$ cat src/rtl/alu_pkg.sv
// Shared definitions for the ALU command sequencer: default widths,
// the ALU operation code type and the sequencer FSM state encoding.
package alu_pkg;

  localparam int unsigned WIDTH_DEF = 8;
  localparam int unsigned CNT_W_DEF = 16;

  // Operation code, passed unchanged to ALU_Sel
  typedef logic [2:0] alu_op_t;

  localparam alu_op_t ALU_OP_ADD = 3'b000;
  localparam alu_op_t ALU_OP_SUB = 3'b001;

  typedef enum logic [1:0] {
    ST_IDLE = 2'd0,
    ST_EXEC = 2'd1,
    ST_RESP = 2'd2
  } seq_state_t;

endpackage

$ cat src/rtl/alu_cmd_sequencer.sv
// Valid/ready command front-end for the combinational ALU. Registers
// operands towards the ALU on acceptance, captures the ALU result one
// cycle later, and holds it on a valid/ready response port. Keeps an
// accumulator for chained operations and a completed-response counter.
module alu_cmd_sequencer
  import alu_pkg::*;
#(
  parameter int unsigned WIDTH = WIDTH_DEF,
  parameter int unsigned CNT_W = CNT_W_DEF
) (
  input  logic             clk,
  input  logic             rst,
  input  logic             cmd_valid,
  output logic             cmd_ready,
  input  logic [2:0]       cmd_op,
  input  logic [WIDTH-1:0] cmd_a,
  input  logic [WIDTH-1:0] cmd_b,
  input  logic             cmd_use_acc,
  input  logic             acc_clr,
  output logic [WIDTH-1:0] alu_a,
  output logic [WIDTH-1:0] alu_b,
  output logic [2:0]       alu_sel,
  input  logic [WIDTH-1:0] alu_out,
  input  logic             alu_zero,
  output logic             res_valid,
  input  logic             res_ready,
  output logic [WIDTH-1:0] res_data,
  output logic             res_zero,
  output logic [WIDTH-1:0] acc,
  output logic [CNT_W-1:0] op_count
);

  seq_state_t state;
  seq_state_t state_next;

  logic cmd_fire;
  logic res_fire;

  assign cmd_fire = cmd_valid && cmd_ready;
  assign res_fire = res_valid && res_ready;

  // State register
  always_ff @(posedge clk) begin
    if (rst) begin
      state <= ST_IDLE;
    end else begin
      state <= state_next;
    end
  end

  // Next-state logic
  always_comb begin
    state_next = state;
    unique case (state)
      ST_IDLE: if (cmd_fire) state_next = ST_EXEC;
      ST_EXEC: state_next = ST_RESP;
      ST_RESP: if (res_ready) state_next = ST_IDLE;
      default: state_next = ST_IDLE;
    endcase
  end

  // Handshake outputs decoded from state only; res_ready never reaches cmd_ready
  always_comb begin
    cmd_ready = 1'b0;
    res_valid = 1'b0;
    unique case (state)
      ST_IDLE: cmd_ready = 1'b1;
      ST_RESP: res_valid = 1'b1;
      default: ;
    endcase
  end

  // Operand registers towards the ALU, loaded only on command acceptance
  always_ff @(posedge clk) begin
    if (rst) begin
      alu_a   <= '0;
      alu_b   <= '0;
      alu_sel <= '0;
    end else if (cmd_fire) begin
      alu_a   <= cmd_use_acc ? acc : cmd_a;
      alu_b   <= cmd_b;
      alu_sel <= cmd_op;
    end
  end

  // Result capture at the end of EXEC; held through RESP until handshake
  always_ff @(posedge clk) begin
    if (rst) begin
      res_data <= '0;
      res_zero <= 1'b0;
    end else if (state == ST_EXEC) begin
      res_data <= alu_out;
      res_zero <= alu_zero;
    end
  end

  // Accumulator: clear takes priority over the EXEC capture
  always_ff @(posedge clk) begin
    if (rst) begin
      acc <= '0;
    end else if (acc_clr) begin
      acc <= '0;
    end else if (state == ST_EXEC) begin
      acc <= alu_out;
    end
  end

  // Completed-response counter, wraps naturally at 2^CNT_W
  always_ff @(posedge clk) begin
    if (rst) begin
      op_count <= '0;
    end else if (res_fire) begin
      op_count <= op_count + CNT_W'(1);
    end
  end

endmodule

$ cat config.mk
export PLATFORM = asap7
export DESIGN_NAME = alu_cmd_sequencer
export DESIGN_NICKNAME = d
export VERILOG_FILES = /design/src/rtl/alu_pkg.sv /design/src/rtl/alu_cmd_sequencer.sv
export SDC_FILE = /design/constraint.sdc
export NUM_CORES = 1
export LEC_CHECK = 0
export ABC_AREA = 1
export ABC_CLOCK_PERIOD_IN_PS = 715
export BUFFER_PORTS_ARGS = -buffer_cell BUFx2_ASAP7_75t_R
export CAP_MARGIN = 25
export CORE_UTILIZATION = 41
export CORNER = WC
export DETAILED_ROUTE_END_ITERATION = 10
export PLACE_DENSITY = 0.69
export SKIP_CTS_REPAIR_TIMING = 1
export SYNTH_ARGS = -nofsm -noshare
export SYNTH_HDL_FRONTEND = slang
export SYNTH_SLANG_ARGS = --single-unit
export TNS_END_PERCENT = 5
$ cat constraint.sdc
# times in ps, capacitances in fF
create_clock -name clk -period 715 [get_ports clk]
set_input_delay 107.25 -clock clk [delete_from_list [all_inputs] [get_ports clk]]
set_output_delay 107.25 -clock clk [all_outputs]
set_load 1 [all_outputs]
## After elaboration in Yosys (flattened, before gate mapping)

Cells that the tools add are included.

| storage, ports and cells | value |
|---|---|
| bits in registers | 54 |
| bits in latches | 0 |
| RAM bits | 0 |
| bits in read-only memories | 0 |
| input port bits | 34 |
| output and inout port bits | 54 |
| memories kept | 0 |

| cells by class | value |
|---|---|
| add/sub/neg operators | 1 |
| multiply operators | 0 |
| divide/modulo/power cells | 0 |
| $lt $le $gt $ge | 0 |
| equality and inequality tests | 4 |
| shift operators | 0 |
| mux-type cells | 6 |
| bitwise operators | 0 |
| reduce and logical (&&, ||, !) cells | 5 |

Operator list:

| kind | number |
|---|---|
| 16-bit by 1-bit adder with 16-bit output (second input constant) | 1 |
| 8-bit two-way mux | 1 |
| 2-bit one-hot mux with 3 select lines | 1 |
| 2-bit two-way mux | 2 |
| 2-bit != test (second input constant) | 2 |
| 2-bit by 1-bit == test with 1-bit output (second input constant) | 1 |
| 2-bit == test (second input constant) | 1 |
| 1-bit logical AND | 2 |
| 2-bit logical NOT | 1 |
| 1-bit two-way mux | 2 |
| 2-bit AND reduction | 1 |
| 2-bit OR reduction | 1 |

## Logic depth before layout (Yosys ltp)

Gate-level depths: netlist (run 1).

| depth | value |
|---|---|
| word-level depth | 5 |
| depth in mapped cells | 7 |

## Least setup slack after synthesis (run 1)

No wires, ideal clock.

| timing path | value |
|---|---|
| kind | register -> register |
| start point | reg op_count[0] |
| end point | reg op_count[8] |
| library setup time | 29.4 ps |
| arrival | 290.4 ps |
| required time | 685.6 ps |
| slack | 395.2 ps |
| stages on the path, launching flop included | 6 |
| path buffers | 0 |
| clock period less this slack | 319.8 ps |
| cells stage by stage | DFFHQNx1 -> NOR2x2 -> NAND2x1 -> NOR2x2 -> NAND3x1 -> AND3x2 |

| on the way | value |
|---|---|
| word-level cells in the longest chain between the ends | 1 |

RTL lines:

| what | RTL line | text |
|---|---|---|
| from (decl) | alu_cmd_sequencer.sv:30 | `output logic [CNT_W-1:0] op_count` |
| from (signal assigned) | alu_cmd_sequencer.sv:113 | `op_count <= op_count + CNT_W'(1);` |
| 16-bit by 1-bit adder with 16-bit output | alu_cmd_sequencer.sv:113 |  |

Every way passes these cells.
A chain may end at the register's enable or synchronous reset.

## Worst setup path after layout (run 1)

| timing path | value |
|---|---|
| start point | reg state[0] |
| end point | out res_valid |

| on the way | value |
|---|---|
| word-level cells in the longest chain between the ends | 2 |

RTL lines:

| what | RTL line | text |
|---|---|---|
| from (decl) | alu_cmd_sequencer.sv:33 | `seq_state_t state;` |
| from (signal assigned) | alu_cmd_sequencer.sv:47 | `state <= state_next;` |
| 2-bit == test | alu_cmd_sequencer.sv:66 | `unique case (state)` |
| 1-bit two-way mux | alu_cmd_sequencer.sv:66 |  |
| to (decl) | alu_cmd_sequencer.sv:25 | `output logic res_valid,` |

Every way passes these cells.

==> results of run 1 <==
-- final cells by class --
type / count / area [um2]
fillers: 538 / 47.68
multi-input cells: 185 / 19.35
flip-flops and latches: 54 / 15.75
repair buffers: 87 / 6.342
inverters: 61 / 2.770
well taps: 72 / 2.100
clock buffers: 6 / 0.8019
clock inverters: 2 / 0.2187
-- cell families after synthesis --
kind of cell           after synthesis  share of synthesized area
AOI/OAI and AO/OA                   97                     0.2584
and+or+nand+nor                     88                     0.2315
buffers and inverters               76                     0.1115
DFF                                 54                     0.3987
-- cell usage in the layout, fill, tap and decap left out --
master and instances:
INVx1 55, INVx5 1, AND2x4 1, DFFHQNx1 54, BUFx24 1, NOR2x2 5
NOR2x1 21, OR3x1 1, INVx3 1, INVx2 5, NAND2x2 1, AOI221x1 1
AO21x1 26, AND3x2 1, AND3x4 2, AOI21x1 26, BUFx2 92, NOR3x1 2
NAND3x1 6, INVx6 1, NAND3x2 1, OR2x2 2, NAND2x1 32, AND2x2 9
OA211x2 1, OAI21x1 8, OA21x2 34, AOI211x1 1, AND3x1 4
-- worst max-delay path by stage --
stage	endpoint	slack [ps]	cells after the start
global placement	op_count[8]	265	5
CTS	res_valid	165	3
finish	res_valid	172	3
detailed placement	op_count[12]	259	6
floorplan	op_count[8]	395	5
global route	res_valid	147	3
-- power breakdown --
part / internal, mW / switching [mW]
combinational: 0.0110 / 0.0112
sequential: 0.0744 / 0.00203
clock: 0.0185 / 0.0242
total: 0.104 / 0.0374
-- layer usage --
metal	track usage	wire (um)	up-vias
M1	-	-	1143
M2	0.1445	295	1397
M3	0.1226	309	128
M4	0.03373	68	57
M5	0.03042	58	0
M6	0	0	0
M7	0	0	-
-- sequential cells by signal, summed over array words and instances (netlist names) --
name	count
op_count	16
alu_a	8
res_data	8
res_zero	1
acc	8
alu_sel	3
alu_b	8
state	2
-- stage by stage --
stage	util	cells	setup WS [ps]	power, mW	hold slack (ps)
2_1_floorplan	-	315	395.2	0.09618	94.49
3_3_place_gp	0.4874	459	265.1	0.1020	97.71
3_5_place_dp	0.4874	459	259.3	0.1022	98.32
4_1_cts	0.4982	467	164.9	0.1430	24.14
5_1_grt	0.4982	467	147.2	0.1464	20.61
6_report	0.4982	467	172.2	0.1419	27.92
-- worst max-delay path, cell delays in order, from the launching register on --
cell and delay (ps):
DFFHQNx1 140, INVx1 111, NOR2x1 47, BUFx2 45
==> results.md, run 1 <==
* Hold crit path type: input port to register
* Actual slew at the worst max-slew pin at about 220 ps
* CTS root buf: BUFx2
* Slew margin rel. at 0.3025
* Final hold viol count at 0
* Register bit total from synthesis at 54
* # H-tree levels at 2
* Row count at 36
* Syn Area/Cell at between 0.1 and 0.15 um2
* End of the worst register-to-register path: op_count[12]
* Post-route cell area at around 47 um2
* Initial DRC count at 33
* Unrepaired setup endpoints after global routing: no
* Fmax achieved at between 1500 and 2000 MHz
* Top_reg_cell synth: DFFHQNx1
* Post-synth net total at ~350
* I/O Buffers at 87
* Drt drc at 0
* Skew-Pair Late Insertion Delay at between 90 and 100 ps
* Worst Setup Start Kind: register
* Initial Utilization at 0.4157
* Die area at ~140 um2
* Type of the worst setup path: register to primary output
* CTS buffer count at 5
* Nets at about 430
* Vias/cell at ~6
* Final clock skew at ~11 ps
* Area leader, netlist: DFFHQNx1
* Die Y at between 10 and 15 um
* Gr usage total at 0.06685
* Arr. time, crit path at ~440 ps
* Crit path required time at slightly above 600 ps
* Global route overflow at 0
* Setup tns final at 0 ps
* Dpl hpwl at 571.8 um
* Final Cycle Share at 0.7592
* # diodes at 0
* Area contributors post-synth: DFFHQNx1 40%, OA21x2 8.8%, AOI21x1 7.7%
* CP Max Fanout at 17
* HP Start: cmd_valid
* DR WL/cell at 1.565 um
* Die Wd at roughly 12 um
* Syn Inst Count at 315
* Pleak at around 590 nW
* CP endpoint kind: primary output
* Synth cell count leaders: 56 x INVx1, 54 x DFFHQNx1, 34 x OA21x2
* IO Count at between 80 and 90
* Run status: completed
* Sequential area share after synthesis at 0.3987
* First-pass GRT wire length at roughly 1200 um
* Post-route ant nets at 0
* Core ar. at between 90 and 100 um2
* R2R setup slack at 243 ps
* CTS tree: built
* Synthesized cell area at 39.50 um2
* Crit path from: state[0]
* MaxCap Viol Count at 0
* Largest net degree at the start of global routing at 28
* RR Startpoint: state[1]
* Layout cell share with drive strength beyond 1 at 0.4000
* Period minus WS final at around 540 ps
* CTS Buffer Depth at 2
* Clock Sinks at 54
* Final slew viol count at 0
* GPL Wtd Cong at between 0.5 and 0.6
* Vias at around 2700
* Most common cell in the netlist: INVx1
* R2R depth at 6
* Max VDD drop at around 1.4 mV
* Hold Path End: state[0]
* Synth top area share at 0.3987
* Clock transition at the registers of the reported paths at ~81 ps
* Final setup violation count at 0
* Async S/R FF share, synth at 0
* Power Density at 2999 nW/um2
* Hold Path Cell Cnt at 2
* Yosys warning count at 1
* Layout Area Growth over Synthesis at 19.82%
* Synth unique cells at 29
* Vias in the first global route at ~2800
* Final wirelength at 731 um
* Drt first pass iters at 3
* Placed inst area at ~46 um2
Note: power is estimated with default switching activity, not from simulation.
==> run 2: changes to the inputs <==
--- a/config.mk
+++ b/config.mk
@@ -6,13 +6,13 @@
 export NUM_CORES = 1
 export LEC_CHECK = 0
 export ABC_AREA = 1
-export ABC_CLOCK_PERIOD_IN_PS = 715
+export ABC_CLOCK_PERIOD_IN_PS = 490
 export BUFFER_PORTS_ARGS = -buffer_cell BUFx2_ASAP7_75t_R
 export CAP_MARGIN = 25
 export CORE_UTILIZATION = 41
 export CORNER = WC
 export DETAILED_ROUTE_END_ITERATION = 10
-export PLACE_DENSITY = 0.69
+export PLACE_DENSITY = 0.72
 export SKIP_CTS_REPAIR_TIMING = 1
 export SYNTH_ARGS = -nofsm -noshare
 export SYNTH_HDL_FRONTEND = slang
==> constraint.sdc (replaced) <==
# times in ps, capacitances in fF
create_clock -name clk -period 490 [get_ports clk]
set_input_delay 73.5 -clock clk [delete_from_list [all_inputs] [get_ports clk]]
set_output_delay 73.5 -clock clk [all_outputs]
set_load 1 [all_outputs]
==> run 2 against run 1 <==
Die area unchanged. Global-route usage increased by 0.12 points. Total power increased by 35%. Register-to-register slack got worse by 150 ps. First-iteration DRC count increased by 94%. Non-clock buffer count increased by 12. Sequential power increased by 45%. Critical path type unchanged.
==> results.md, run 2 (same netlist as run 1, synthesis figures left out) <==
* Run status: completed
* Layout cell share with drive strength beyond 1 at 0.4177 (+0.01769)
* Setup crit end: res_valid
* Nets at 440 (+2.8%)
* Type of the worst setup path: register to primary output
* Initial DRC count at 64 (+94%)
* Power Density at 4014 nW/um2 (+34%)
* Die Wd at 11.82 um (unchanged)
* Setup tns final at 0 ps (unchanged)
* GPL Wtd Cong at 0.5382 (+3.1%)
* Gr usage total at 0.06808 (+0.001222)
* Final wirelength at 784 um (+7.3%)
* Hold Path Cell Cnt at 2 (unchanged)
* Clock Sinks at 54 (unchanged)
* Skew-Pair Late Insertion Delay at 90 ps (-2 ps)
* Row count at 36 (unchanged)
* CP endpoint kind: primary output
* I/O Buffers at 87 (unchanged)
* DR WL/cell at 1.637 um (+4.6%)
* Largest net degree at the start of global routing at 28 (unchanged)
* Crit path max-delay cell type: DFFHQNx1
* Worst path cell trace: BUFx2, NOR2x1, BUFx2
* CTS Buffer Depth at 2 (unchanged)
* Core ar. at 95.00 um2 (unchanged)
* Period minus WS final at about 430 ps
* Pleak at 588.2 nW (+0.42%)
* Crit path from: state[1]
* Max FFs per register at 16 (unchanged)
* Commonest non-fill, non-tap cells in the layout: 104 x BUFx2, 55 x INVx1, 54 x DFFHQNx1
* Fin Hold WS at 9.259 ps (-18.66 ps)
* R2R setup slack at 95 ps (-148 ps)
* Biggest register: op_count
* Crit-path leading delay family: buffers and inverters
* WP depth at 3 (unchanged)
* Vias at 2842 (+4.3%)
* Crit path largest cell delay at 115 ps (-25 ps)
* Worst Setup Start Kind: register
* Final hold viol count at 0 (unchanged)
* First-pass GRT wire length at 1224 um (+1.1%)
* Dpl hpwl at 613.5 um (+7.3%)
* Vias/cell at 5.933 (+1.7%)
* Global route overflow at 0 (unchanged)
* Final slew viol count at 0 (unchanged)
* Actual slew at the worst max-slew pin at 179.2 ps (-44.02 ps)
* Worst slack at placement at 111.2 ps (-148.2 ps)
* Post-route ant nets at 0 (unchanged)
* Max VDD drop at 1.528 mV (+12%)
* Clock transition at the registers of the reported paths at 76 ps (-5 ps)
* Most used cell, CP: BUFx2
* # H-tree levels at 2 (unchanged)
* Non-filler cells, final at 479 (+2.6%)
* CP Max Fanout at 17 (unchanged)
* RR Startpoint: state[0]
* IO Count at 88 (unchanged)
* Final setup violation count at 0 (unchanged)
* Final Cycle Share at 0.8868
* Vias in the first global route at 2756 (-0.33%)
* Final Worst Setup Slack at 55.44 ps (-116.7 ps)
* Filler instances at 521 (-3.2%)
* CTS tree: built
* Post-route cell area at 47.81 um2 (+1.0%)
* Placed cells at 462 (+0.65%)
* Placed inst area at 46.52 um2 (+0.47%)
* Fin util at 0.5032 (+0.005065)
* Die Y at 11.82 um (unchanged)
* # diodes at 0 (unchanged)
* End of the worst register-to-register path: alu_a[2]
* CTS buffer count at 5 (unchanged)
* CTS root buf: BUFx2
* Drt first pass iters at 2 (-1)
* Die area at 139.6 um2 (unchanged)
* Arr. time, crit path at 361 ps (-75 ps)
* Initial Utilization at 0.4157 (unchanged)
* Slew margin rel. at 0.4400 (+0.1376)
* R2R depth at 4 (-2)
* Buf+Inv Stages, Crit Path at 2 (unchanged)
* Commonest non-fill, non-tap cell in the layout: BUFx2
* Crit path required time at 417 ps (-191 ps)
* Final clock skew at 10.54 ps (-0.6336 ps)
* Fmax achieved at between 2000 and 2500 MHz
* Layout Area Growth over Synthesis at 21.04%
* MaxCap Viol Count at 0 (unchanged)
* Total power at 191.9 uW (+35%)
* Drt drc at 0 (unchanged)
* Hold crit path type: input port to register
* Unrepaired setup endpoints after global routing: no
run 2: changes by cell type in the layout (fill, tap and decap cells not counted):
cell / before / now
BUFx2: 92 / 104
BUFx24: 1 / 0
BUFx4f: 0 / 1
INVx3: 1 / 3
INVx5: 1 / 0
INVx6: 1 / 0
run 2: worst min-delay path by stage:
stage	from	slack, ps	end
5_1_grt	cmd_op[1]	0.3	alu_sel[1]
4_1_cts	cmd_valid	-2	state[0]
6_report	cmd_op[1]	9	alu_sel[1]
3_3_place_gp	res_data[1]	97	res_data[1]
3_5_place_dp	res_data[4]	97	res_data[4]
2_1_floorplan	cmd_valid	77	state[0]
run 2: metal layers:
metal | GRT usage | routed length [um] | vias to the layer above
M7 | 0 | 0 | -
M6 | 0 | 0 | 0
M5 | 0.02440 | 53 | 0
M4 | 0.03460 | 79 | 53
M3 | 0.1337 | 361 | 170
M2 | 0.1421 | 289 | 1452
M1 | - | - | 1167
run 2: final cells by class:
class                      instances  area [um2]  area share
sequential                        54       15.75      0.3294
multi-input combinational        185       19.35      0.4047
clock buffer                       6      0.4811     0.01006
clock inverter                     2      0.1458    0.003050
inverter                          61       2.770     0.05794
timing repair buffer              99       7.217      0.1510
tap                               72       2.100     0.04392
run 2: report_power, final:
part | internal [mW] | switching, mW
clock | 0.0127 | 0.0331
combinational | 0.0170 | 0.0174
sequential | 0.109 | 0.00258
total | 0.138 | 0.0531
==> run 3: changes to the inputs <==
--- a/config.mk
+++ b/config.mk
@@ -12,7 +12,7 @@
 export CORE_UTILIZATION = 41
 export CORNER = WC
 export DETAILED_ROUTE_END_ITERATION = 10
-export PLACE_DENSITY = 0.72
+export PLACE_DENSITY_LB_ADDON = 0.25
 export SKIP_CTS_REPAIR_TIMING = 1
 export SYNTH_ARGS = -nofsm -noshare
 export SYNTH_HDL_FRONTEND = slang
==> run 3 against run 2 <==
Clock-buffer cell count unchanged. Core utilization up 0.64 points. Global-route usage up 0.13 points. Clock skew up 0.72 ps. Clock power up 38%. Combinational power about the same. Non-clock buffer count up 3. Critical path type unchanged. Critical endpoint unchanged. Largest cell class unchanged. Largest power group unchanged.
==> results.md, run 3 (same netlist as run 1, synthesis figures left out) <==
* Vias in the first global route at 2773 (+0.62%)
* Final slew viol count at 0 (unchanged)
* Run status: completed
* Crit path required time at 417 ps (about the same)
* CTS tree: built
* IO Count at 88 (unchanged)
* Type of the worst setup path: register to primary output
* CTS Buffer Depth at 2 (unchanged)
* Dpl hpwl at 598.9 um (-2.4%)
* # diodes at 0 (unchanged)
* DRT M2 WL at 302 um (+4.5%)
* Filler instances at 548 (+5.2%)
* Pleak at 600.8 nW (+2.1%)
* Fin util at 0.5097 (+0.006446)
* Total power at 209.5 uW (+9.2%)
* Largest net degree at the start of global routing at 28 (unchanged)
* Slew margin rel. at 0.4233 (-0.01671)
* Worst Setup Start Kind: register
* Layout Area Growth over Synthesis at 22.59%
* Post-route ant nets at 0 (unchanged)
* Final setup violation count at 0 (unchanged)
* DR WL/cell at 1.604 um (-2.0%)
* Die Wd at 11.82 um (unchanged)
* CTS buffer count at 5 (unchanged)
* Final clock skew at 11.25 ps (+0.7161 ps)
* Initial DRC count at 64 (unchanged)
* Vias/cell at 5.849 (-1.4%)
* I/O Buffers at 87 (unchanged)
* Post-route cell area at 48.42 um2 (+1.3%)
* CP Max Fanout at 17 (unchanged)
* Gr usage total at 0.06938 (+0.001305)
* M4 GRT Util at 0.03867 (+0.004071)
* Placed inst area at 46.52 um2 (unchanged)
* GPL Wtd Cong at 0.5361 (-0.39%)
* Commonest non-fill, non-tap cell in the layout: BUFx2
* Biggest register: op_count
* MaxCap Viol Count at 0 (unchanged)
* Layout cell share with drive strength beyond 1 at 0.4220 (+0.004261)
* Clock Sinks at 54 (unchanged)
* Drt first pass iters at 2 (unchanged)
* Core ar. at 95.00 um2 (unchanged)
* Arr. time, crit path at 368 ps (+7 ps)
* Final Cycle Share at 0.9006 (+0.01371)
* Wire length on M4 at 80 um (+1.3%)
* Actual slew at the worst max-slew pin at 184.5 ps (+5.348 ps)
* Die area at 139.6 um2 (unchanged)
* Clock transition at the registers of the reported paths at 85 ps (+9 ps)
* Power Density at 4326 nW/um2 (+7.8%)
* Skew-Pair Late Insertion Delay at 93 ps (+2 ps)
* M3 usage at 0.1313 (-0.002456)
* Nets at 443 (+0.68%)
* Fmax achieved at 2266 MHz (-1.5%)
* Max VDD drop at 1.573 mV (+2.9%)
* First-pass GRT wire length at 1248 um (+2.0%)
* Global route overflow at 0 (unchanged)
* Commonest non-fill, non-tap cells in the layout: 107 x BUFx2, 55 x INVx1, 54 x DFFHQNx1
* Grt M2 use at 0.1477 (+0.005635)
* Vias at 2819 (-0.81%)
* Die Y at 11.82 um (unchanged)
* Row count at 36 (unchanged)
* Unrepaired setup endpoints after global routing: no
* Max FFs per register at 16 (unchanged)
* Register area at 15.75 um2 (unchanged)
* Drt drc at 0 (unchanged)
* Multi-input gate area at 19.35 um2 (unchanged)
* Period minus WS final at 441.3 ps (+6.719 ps)
* Final wirelength at 773 um (-1.4%)
* CP endpoint kind: primary output
* CTS root buf: BUFx2
* Initial Utilization at 0.4157 (unchanged)
* Hold crit path type: input port to register
* Setup tns final at 0 ps (unchanged)
* DR WL M3 at 337 um (-6.6%)
* Busiest grt layer: M2
* # H-tree levels at 2 (unchanged)
* Final hold viol count at 0 (unchanged)
## run 3: cell count changes in the layout (fill, tap and decap cells not counted)
cell	before	now
BUFx2	104	107
BUFx24	0	1
BUFx4f	1	0
INVx3	3	1
INVx5	0	1
INVx6	0	1
## run 3: worst max-delay path, stage by stage, from the launching register on
cell	delay [ps]
DFFHQNx1	117
BUFx2	78
NOR2x1	41
BUFx2	39
## run 3: per-layer routing
metal  vias to the layer above  share of wire
M2                        1447           0.39
M1                        1173              -
M7                           -              0
M4                          54           0.10
M3                         145           0.44
M5                           0          0.069
M6                           0              0
## run 3: cell type report
cell class	instances	share of cell area
clock inverters	2	0.004517
well taps	72	0.04336
multi-input cells	185	0.3996
flip-flops and latches	54	0.3252
clock buffers	6	0.01656
repair buffers	102	0.1536
inverters	61	0.05721
## run 3: through the flow
stage,hold slack (ps),cells,setup slack (ps)
final,9.385,482,48.73
after global routing,3.609,482,28.49
after CTS,-7.270,470,43.35
after detailed placement,97.12,462,109.6
after global placement,96.54,462,114.7
after floorplan,77.39,315,170.2
## run 3: path summary, 6_finish.rpt
check,cells past startpoint,to,slack (ps),startpoint
max,3,res_valid,49,state[1]
min,3,res_data[1],9,alu_out[1]
max reg2reg,4,alu_a[5],92,state[0]
min reg2reg,2,res_data[3],95,res_data[3]
## run 3: report_power, final
group	total [mW]	internal (mW)	switching (mW)
clock network	0.0632	0.0271	0.0361
registers	0.111	0.109	0.00248
logic	0.0350	0.0173	0.0173
total	0.209	0.153	0.0559
